`src/rtl/iguana_pkg.sv`:
```
// Shared types and pin constants for the iguana pad-side IO mux.
// Pin 0 is the USB-enable strap; USB pins start at pin 1.
package iguana_pkg;

   typedef enum logic [1:0] {
      IoMuxGpio,
      IoMuxToUsb,
      IoMuxUsb,
      IoMuxToGpio
   } io_mux_state_e;

   localparam int unsigned UsbSelPin  = 0;
   localparam int unsigned UsbPinBase = 1;

endpackage

```
`src/rtl/iguana_io_mux_debounce.sv`:
```
// Strap synchronizer plus stability counter.
// A new level is accepted after DebounceCycles consecutive mismatching cycles.
module iguana_io_mux_debounce #(
   parameter int unsigned SyncStages     = 2,
   parameter int unsigned DebounceCycles = 1024
) (
   input  logic clk_i,
   input  logic rst_ni,
   input  logic test_mode_i,
   input  logic pad_i,
   output logic deb_o
);

   localparam int unsigned CntW = $clog2(DebounceCycles + 1);
   localparam logic [CntW-1:0] CntLast = CntW'(DebounceCycles - 1);
   localparam logic [CntW-1:0] CntMax  = CntW'(DebounceCycles);

   logic [SyncStages-1:0] r_sync;
   logic [CntW-1:0]       r_cnt;
   logic                  r_deb;
   logic                  w_sel;
   logic                  w_diff;
   logic                  w_accept;

   assign w_sel    = r_sync[SyncStages-1];
   assign w_diff   = w_sel ^ r_deb;
   assign w_accept = w_diff & (test_mode_i | (r_cnt == CntLast));
   assign deb_o    = r_deb;

   always_ff @(posedge clk_i or negedge rst_ni) begin
      if (!rst_ni) begin
         r_sync <= '0;
      end else begin
         r_sync[0] <= pad_i;
         for (int i = 1; i < int'(SyncStages); i++) begin
            r_sync[i] <= r_sync[i-1];
         end
      end
   end

   // Any cycle without a mismatch restarts the stability count.
   always_ff @(posedge clk_i or negedge rst_ni) begin
      if (!rst_ni) begin
         r_cnt <= '0;
         r_deb <= 1'b0;
      end else if (w_accept) begin
         r_cnt <= '0;
         r_deb <= w_sel;
      end else if (w_diff) begin
         if (r_cnt != CntMax) begin
            r_cnt <= r_cnt + 1'b1;
         end
      end else begin
         r_cnt <= '0;
      end
   end

endmodule

```
`src/rtl/iguana_io_mux.sv`:
```
// Pad-side GPIO/USB mux with debounced strap and tristate guard on switch.
// Optional IGUANA_IO_MUX_OVERRIDE_EN adds a SoC register override of the strap.
module iguana_io_mux
   import iguana_pkg::*;
#(
   parameter int unsigned NumGpio        = 32,
   parameter int unsigned UsbNumPorts    = 2,
   parameter int unsigned SyncStages     = 2,
   parameter int unsigned DebounceCycles = 1024,
   parameter int unsigned GuardCycles    = 16
) (
   input  logic                   clk_i,
   input  logic                   rst_ni,
   input  logic                   test_mode_i,
   input  logic [NumGpio-1:0]     pad_gpio_i,
   output logic [NumGpio-1:0]     pad_gpio_o,
   output logic [NumGpio-1:0]     pad_gpio_en_o,
   output logic [NumGpio-1:0]     soc_gpio_i,
   input  logic [NumGpio-1:0]     soc_gpio_o,
   input  logic [NumGpio-1:0]     soc_gpio_en_o,
   output logic [UsbNumPorts-1:0] usb_dm_i,
   output logic [UsbNumPorts-1:0] usb_dp_i,
   input  logic [UsbNumPorts-1:0] usb_dm_o,
   input  logic [UsbNumPorts-1:0] usb_dp_o,
   input  logic [UsbNumPorts-1:0] usb_dm_oe_o,
   input  logic [UsbNumPorts-1:0] usb_dp_oe_o,
`ifdef IGUANA_IO_MUX_OVERRIDE_EN
   input  logic                   ovr_en_i,
   input  logic                   ovr_sel_i,
`endif
   output logic                   usb_mode_o
);

   localparam int unsigned GW = $clog2(GuardCycles + 1);
   localparam logic [GW-1:0] GLast = GW'(GuardCycles - 1);
   localparam logic [GW-1:0] GMax  = GW'(GuardCycles);

   io_mux_state_e r_state;
   io_mux_state_e w_state_d;
   logic [GW-1:0] r_gcnt;
   logic [GW-1:0] w_gcnt_d;
   logic          w_deb;
   logic          w_sel;
   logic          w_done;

   iguana_io_mux_debounce #(
      .SyncStages     (SyncStages),
      .DebounceCycles (DebounceCycles)
   ) u_debounce (
      .clk_i       (clk_i),
      .rst_ni      (rst_ni),
      .test_mode_i (test_mode_i),
      .pad_i       (pad_gpio_i[UsbSelPin]),
      .deb_o       (w_deb)
   );

`ifdef IGUANA_IO_MUX_OVERRIDE_EN
   assign w_sel = ovr_en_i ? ovr_sel_i : w_deb;
`else
   assign w_sel = w_deb;
`endif

   assign w_done     = test_mode_i | (r_gcnt == GLast);
   assign usb_mode_o = (r_state == IoMuxUsb);
   assign soc_gpio_i = pad_gpio_i;

   always_ff @(posedge clk_i or negedge rst_ni) begin
      if (!rst_ni) begin
         r_state <= IoMuxGpio;
         r_gcnt  <= '0;
      end else begin
         r_state <= w_state_d;
         r_gcnt  <= w_gcnt_d;
      end
   end

   // A select reversal inside a guard restarts the guard toward the new side.
   always_comb begin
      w_state_d = r_state;
      w_gcnt_d  = r_gcnt;
      unique case (r_state)
         IoMuxGpio: begin
            if (w_sel) begin
               w_state_d = IoMuxToUsb;
               w_gcnt_d  = '0;
            end
         end
         IoMuxToUsb: begin
            if (!w_sel) begin
               w_state_d = IoMuxToGpio;
               w_gcnt_d  = '0;
            end else if (w_done) begin
               w_state_d = IoMuxUsb;
               w_gcnt_d  = '0;
            end else if (r_gcnt != GMax) begin
               w_gcnt_d = r_gcnt + 1'b1;
            end
         end
         IoMuxUsb: begin
            if (!w_sel) begin
               w_state_d = IoMuxToGpio;
               w_gcnt_d  = '0;
            end
         end
         IoMuxToGpio: begin
            if (w_sel) begin
               w_state_d = IoMuxToUsb;
               w_gcnt_d  = '0;
            end else if (w_done) begin
               w_state_d = IoMuxGpio;
               w_gcnt_d  = '0;
            end else if (r_gcnt != GMax) begin
               w_gcnt_d = r_gcnt + 1'b1;
            end
         end
         default: begin
            w_state_d = IoMuxGpio;
            w_gcnt_d  = '0;
         end
      endcase
   end

   always_comb begin
      pad_gpio_o    = soc_gpio_o;
      pad_gpio_en_o = soc_gpio_en_o;
      usb_dm_i      = '0;
      usb_dp_i      = '1;
      unique case (r_state)
         IoMuxToUsb, IoMuxToGpio: begin
            for (int s = 0; s < int'(2 * UsbNumPorts); s++) begin
               pad_gpio_o[UsbPinBase+s]    = 1'b0;
               pad_gpio_en_o[UsbPinBase+s] = 1'b0;
            end
         end
         IoMuxUsb: begin
            for (int p = 0; p < int'(UsbNumPorts); p++) begin
               pad_gpio_o[UsbPinBase+2*p]      = usb_dm_o[p];
               pad_gpio_o[UsbPinBase+2*p+1]    = usb_dp_o[p];
               pad_gpio_en_o[UsbPinBase+2*p]   = usb_dm_oe_o[p];
               pad_gpio_en_o[UsbPinBase+2*p+1] = usb_dp_oe_o[p];
               usb_dm_i[p] = pad_gpio_i[UsbPinBase+2*p];
               usb_dp_i[p] = pad_gpio_i[UsbPinBase+2*p+1];
            end
         end
         default: begin
         end
      endcase
   end

endmodule

```
`config.mk`:
```
export PLATFORM = ihp-sg13g2
export DESIGN_NAME = iguana_io_mux
export DESIGN_NICKNAME = d
export VERILOG_FILES = /design/src/rtl/iguana_pkg.sv /design/src/rtl/iguana_io_mux_debounce.sv /design/src/rtl/iguana_io_mux.sv
export SDC_FILE = /design/constraint.sdc
export NUM_CORES = 1
export LEC_CHECK = 0
export ABC_AREA = 0
export BUFFER_PORTS_ARGS = -buffer_cell sg13g2_buf_2
export CAP_MARGIN = 30
export CELL_PAD_IN_SITES_DETAIL_PLACEMENT = 0
export CELL_PAD_IN_SITES_GLOBAL_PLACEMENT = 2
export CORE_ASPECT_RATIO = 0.9
export CORE_MARGIN = 25
export CORE_UTILIZATION = 15
export CTS_BUF_LIST = sg13g2_buf_4 sg13g2_buf_8
export DETAILED_ROUTE_END_ITERATION = 8
export PLACE_DENSITY = 0.76
export SLEW_MARGIN = 30
export SYNTH_ARGS = -nofsm -noshare
export SYNTH_HDL_FRONTEND = slang
export SYNTH_HIERARCHICAL = 1
export SYNTH_SLANG_ARGS = --single-unit
```
`constraint.sdc`:
```
create_clock -name clk_i -period 0.8 [get_ports clk_i]
set_input_delay 0.08 -clock clk_i [delete_from_list [all_inputs] [get_ports clk_i]]
set_output_delay 0.08 -clock clk_i [all_outputs]
set_load 0.01 [all_outputs]
```
==> flow_summary.toml, run 1 <==
[sta]
finalMaxSlewViolations = 0
fin_skew_ns = 0.00124
maxSlewHeadroom_pct = 92.2
drv_fanout = 0
setup_slack_ns = -0.111
fmax_mhz = 1100
fin_crit_ns = 0.911
timing.final.crit_share_pct = 114
finalHoldViolCount = 0
tightest_slew_ns = 0.197
rsz0062_at_grt = "yes"
setup_viol = 22

[floorplan]
io_pins = 208
core_region_area_um2 = 17800
row_count = 33
nWellTaps = 0
fp.dieW_um = 193
fp.dieH_um = 179
die-area_um2 = 34500
start_util_pct = 15.5

[status]
outcome = "finished, violations left"
violations = "setup timing"

[routing]
initialDrtViolationCount = 29
routed_via_density = 5.60
wl_um = 5460
vias = 1210
drt-wirelength-per-cell_um = 25.3
drcViolationCount = 0
drtPass1Iterations = 4
antenna_left = 0

[worst_setup_path]
required_ns = 0.82
critPathSlowestCell = "dfrbpq_1"
cp-start-kind = "flip-flop"
crit_top_cell = "buf_2"
cp_slowest_stage_delay_ns = 0.19
critPathKind = "flip-flop to flip-flop"
crit_path_end_kind = "flip-flop"
crit_fanout = 3
cp_top_family = "simple AND/OR/NAND/NOR gates"
cp.arrival_ns = 0.93
crit_buf_inv = 2
worstPathCellList = "buf_2 > and4_1 > buf_2 > nand2_1 > xor2_1 > nor2_1"

[pwr]
switching_power_uw = 881
pwr-share-seq_pct = 45.6
clock_power_share_pct = 21.4
peakVddDrop_uv = 8160
combPwrFrac_pct = 33.1
power.density_nw_per_um2 = 1170
p_int_uw = 2680
p_leak_uw = 0.936
netSwitchingFraction_pct = 24.7

[place]
placedCellCount = 205
post-place-ws_ns = -0.111
hpwl_um = 4450
gp_congestion = 0.521
portBuffers = 41

[layout]
final_cell_mix = "buf_2 (47), buf_1 (29), nand2b_1 (13)"
instances_no_fill = 216
finalNetCount = 322
layout-drive-gt1-share_pct = 38.9
register_area_um2 = 1050
n_fill_cell = 1285
area_delta_synth_final_pct = 9.91
final_common_cell = "buf_2"
multi_input_area_um2 = 1090
antennaDiodeCount = 0

[min_path]
hold_path_class = "primary input to flip-flop"

[clocking]
cts_made_buffers = 5
cts_hold_buf = 0
h-tree-depth = 2
cts_sinks = 21
cts_buffer_depth = 2
insertion_delay_ns = 0.14
root_buffer = "buf_8"
cts_tree = "built"
clk_pin_slew_ns = 0.03

[synthesis]
synth_area_leaders = "dfrbpq_1 (37%), buf_1 (24%), nand2b_1 (4.3%)"
ys_types = 27
netlist_area_um2 = 2770
yosysSeqAreaShare_pct = 37.2
synth_top_area_cell = "dfrbpq_1"
synthCells = 221
synth.avg_cell_area_um2 = 12.5
ys_ff_latch = 21
syn_nets = 328
yosys_warnings = 4
netlist.area_leader.share_pct = 37.2

[global_routing]
antenna_found_initial = 0
grt_pass1_wl_um = 7770
grt_usage_pct = 2.02
grt_pass1_vias = 1173
grt_overflow = 0
grt_max_degree = 9

[job]
max_cap_violations = 0
## path summary, 6_finish.rpt
check	end	slack [ns]	from	cells past startpoint
min in group asynchronous	r_gcnt[2]	0.19	rst_ni	1
worst max-delay path	u_debounce/r_cnt[5]	-0.11	u_debounce/r_cnt[2]	6
worst min-delay path	u_debounce/r_sync[0]	0.04	pad_gpio_i[0]	1
worst min register to register	u_debounce/r_sync[1]	0.19	u_debounce/r_sync[0]	0
worst max register to register	u_debounce/r_cnt[5]	-0.11	u_debounce/r_cnt[2]	6
max in group asynchronous	u_debounce/r_cnt[2]	0.41	rst_ni	2
## power groups by stage
stage	clock, uW	combinational [uW]	sequential [uW]
after global routing	823	1270	1630
after detailed placement	0	913	1620
after floorplan	0	721	1610
after global placement	0	910	1610
final	762	1180	1620
after CTS	777	1130	1620
## synth_stat cells (all sizes together)
cell and n:
and2 2, nor3 1, or3 1, nand3b 3, inv 4, xor2 8, nand2b 13, nand2 17
and3 1, nor4 3, a21oi 10, and4 2, nor2 12, or2 1, nand4 4, buf 93
nor2b 5, o21ai 7, mux2 1, xnor2 6, nand3 6, dfrbpq 21
## final cells by class
cell class                 instances  share of cell area [%]
clock buffer                       5                    3.88
clock inverter                     3                   0.537
inverter                           4                   0.716
multi-input combinational        103                    35.9
sequential                        21                    34.4
timing repair buffer              80                    24.5
## what timing repair did
| action | CTS | global route |
|---|---|---|
| endpoints found under the hold margin | 0 | 0 |
| gates resized for setup | 15 | 11 |
| pin swaps | 15 | 10 |
| setup buffers | 1 | 3 |
| endpoints found under the setup margin | 30 | 32 |
## cell families (layout without fill, tap and decap cells)
| group | after synthesis | after routing | share of synthesized area (%) |
|---|---|---|---|
| muxes | 1 | 1 | 0.656 |
| DFF | 21 | 21 | 37.2 |
| xor gates and xnor gates | 14 | 14 | 7.35 |
| AOI/OAI and AO/OA | 17 | 17 | 5.58 |
| and+or+nand+nor | 71 | 71 | 23.3 |
| buffers and inverters | 97 | 92 | 25.9 |
## metal layers
| metal | GRT usage [%] | vias up | routed length, um | part of all wire [%] |
|---|---|---|---|---|
| Metal1 | - | 628 | - | - |
| Metal2 | 4.46 | 546 | 2720 | 50 |
| Metal4 | 0.576 | 0 | 297 | 5.4 |
| Metal5 | 0 | - | 0 | 0 |
| Metal3 | 3.25 | 36 | 2440 | 45 |
## per-stage QoR
stage	TNS (ns)	hold WS, ns	util (%)	power, uW	cell area, um^2
after detailed placement	-1.26	0.160	15.4	2530	2740
after floorplan	-0.449	0.112	-	2330	2780
final	-1.30	0.0393	17.1	3560	3040
after global routing	-3.12	0.0424	17.1	3730	3040
after global placement	-0.961	0.160	15.4	2520	2740
after CTS	-1.49	0.0446	16.8	3530	2980
## state kept, by name (all words and copies together) (netlist names)
register,cells
r_state,2
u_debounce/deb_o,1
u_debounce/r_sync,2
u_debounce/r_cnt,11
r_gcnt,5
No activity file was read; power rests on OpenSTA's default activity.
==> run 2: changes to the inputs <==
--- a/config.mk
+++ b/config.mk
@@ -5,7 +5,6 @@
 export SDC_FILE = /design/constraint.sdc
 export NUM_CORES = 1
 export LEC_CHECK = 0
-export ABC_AREA = 0
 export BUFFER_PORTS_ARGS = -buffer_cell sg13g2_buf_2
 export CAP_MARGIN = 30
 export CELL_PAD_IN_SITES_DETAIL_PLACEMENT = 0
@@ -15,6 +14,7 @@
 export CORE_UTILIZATION = 15
 export CTS_BUF_LIST = sg13g2_buf_4 sg13g2_buf_8
 export DETAILED_ROUTE_END_ITERATION = 8
+export MAX_ROUTING_LAYER = Metal4
 export PLACE_DENSITY = 0.76
 export SLEW_MARGIN = 30
 export SYNTH_ARGS = -nofsm -noshare
==> run 2 against run 1 <==
Net effect:
- the run still ends with setup timing unresolved
- utilization did not move
- clock skew barely moved
- wire length fell by 0.18%
- highest routed layer unchanged
- fmax fell by 0.61%
- sequential cell count did not move
- sequential share of layout area did not move
- combinational power barely moved
- worst hold slack barely moved
==> flow_summary.toml, run 2 (synthesized netlist as in run 1, its figures left out) <==
[sta]
finalMaxSlewViolations = 0
setup_viol = 23
fin_skew_ns = 0.00114
tightest_slew_ns = 0.194
fmax_mhz = 1090
timing.final.crit_share_pct = 115
drv_fanout = 0
maxSlewHeadroom_pct = 92.3
finalHoldViolCount = 0
setup_slack_ns = -0.116
fin_crit_ns = 0.916
rsz0062_at_grt = "yes"
setup_tns_ns = -1.35

[clocking]
cts_sinks = 21
cts_made_buffers = 5
cts_hold_buf = 0
cts_buffer_depth = 2
clk_pin_slew_ns = 0.03
insertion_delay_ns = 0.14
root_buffer = "buf_8"
cts_tree = "built"
h-tree-depth = 2

[status]
violations = "setup timing"
outcome = "finished, violations left"

[routing]
metal4_length_um = 315
drt-wirelength-per-cell_um = 25.2
antenna_left = 0
drcViolationCount = 0
drtPass1Iterations = 4
vias = 1217
metal2Wirelength_um = 2660
wl_um = 5450
routed_via_density = 5.63
initialDrtViolationCount = 27
wl_metal3_um = 2470

[place]
dpl_cell_area_um2 = 2740
post-place-ws_ns = -0.111
gp_congestion = 0.626
portBuffers = 41
placedCellCount = 205
hpwl_um = 4450

[global_routing]
antenna_found_initial = 0
grt_overflow = 0
grt_usage_pct = 2.80
grt_pass1_vias = 1189
grt_max_degree = 9
grt_pass1_wl_um = 7750

[worst_setup_path]
ff2ff_setup_slack_ns = -0.12
cp-start-kind = "flip-flop"
regToRegStartpoint = "u_debounce/r_cnt[2]"
crit_buf_inv = 1
cp.arrival_ns = 0.94
critPathSlowestCell = "dfrbpq_1"
cp_top_family = "simple AND/OR/NAND/NOR gates"
worstPathCellList = "nand4_1 > or3_1 > o21ai_1 > buf_4 > nor2_1"
r2r-end = "u_debounce/r_cnt[4]"
critPathKind = "flip-flop to flip-flop"
crit_path_end_kind = "flip-flop"
r2r_cells = 5
crit_fanout = 8
critical_path_depth = 5
cp_slowest_stage_delay_ns = 0.19
required_ns = 0.82

[pwr]
pwr-share-seq_pct = 45.6
clock_power_share_pct = 21.4
peakVddDrop_uv = 8190
power.density_nw_per_um2 = 1170
combPwrFrac_pct = 33.0
netSwitchingFraction_pct = 24.7
p_int_uw = 2680
switching_power_uw = 881
p_leak_uw = 0.936
p_total_uw = 3560

[floorplan]
nWellTaps = 0
fp.dieW_um = 193
io_pins = 208
core_region_area_um2 = 17800
start_util_pct = 15.5
fp.dieH_um = 179
row_count = 33
die-area_um2 = 34500

[layout]
finalNetCount = 322
largest_reg_flops = 11
multi_input_area_um2 = 1090
instances_no_fill = 216
fin_area_um2 = 3040
antennaDiodeCount = 0
final_cell_mix = "buf_2 (47), buf_1 (29), nand2b_1 (13)"
top_register = "u_debounce/r_cnt"
layout-drive-gt1-share_pct = 38.9
register_area_um2 = 1050
area_delta_synth_final_pct = 9.91
reg_top3 = "u_debounce/r_cnt (11), r_gcnt (5)"
final_common_cell = "buf_2"
n_fill_cell = 1285

[min_path]
worstHoldEndpoint = "u_debounce/r_sync[0]"
hold_path_class = "primary input to flip-flop"
min_path_cells = 1
hp-start = "pad_gpio_i[0]"

[job]
max_cap_violations = 0
## run 2: worst max path at each step
stage,from,end,slack [ns]
after floorplan,u_debounce/r_cnt[4],u_debounce/r_cnt[4],-0.06
after global routing,u_debounce/r_cnt[2],u_debounce/r_cnt[4],-0.19
final,u_debounce/r_cnt[2],u_debounce/r_cnt[4],-0.12
after detailed placement,u_debounce/r_cnt[2],u_debounce/deb_o,-0.11
after global placement,u_debounce/r_cnt[2],u_debounce/deb_o,-0.09
after CTS,u_debounce/r_cnt[2],u_debounce/r_cnt[4],-0.12
## run 2: timing repair
| action | 4_1_cts | 5_1_grt |
|---|---|---|
| setup buffers | 1 | 3 |
| gates cloned | 0 | 0 |
| setup endpoints to repair | 30 | 32 |
| pin swaps | 15 | 10 |
| resized for setup | 15 | 11 |
## run 2: power by group through the flow
stage               Combinational (uW)  Clock, uW  Sequential, uW
floorplan                          721          0            1610
global placement                   910          0            1610
detailed placement                 913          0            1620
CTS                               1130        777            1620
global route                      1270        823            1630
finish                            1180        764            1620
## run 2: routing by layer
layer	global-route usage [%]	share of wire, %
Metal5	-	0
Metal2	4.42	49
Metal3	3.27	45
Metal4	0.576	5.8
## run 2: area by class of cell
| cell class | count | area share (%) |
|---|---|---|
| clock buffer | 5 | 3.88 |
| inverter | 4 | 0.716 |
| clock inverter | 3 | 0.537 |
| timing repair buffer | 80 | 24.5 |
| multi-input combinational | 103 | 35.9 |
| sequential | 21 | 34.4 |
## run 2: metrics by stage
step / hold slack (ns) / utilization (%)
floorplan: 0.112 / -
global placement: 0.160 / 15.4
detailed placement: 0.160 / 15.4
CTS: 0.0446 / 16.8
global route: 0.0425 / 17.1
finish: 0.0396 / 17.1
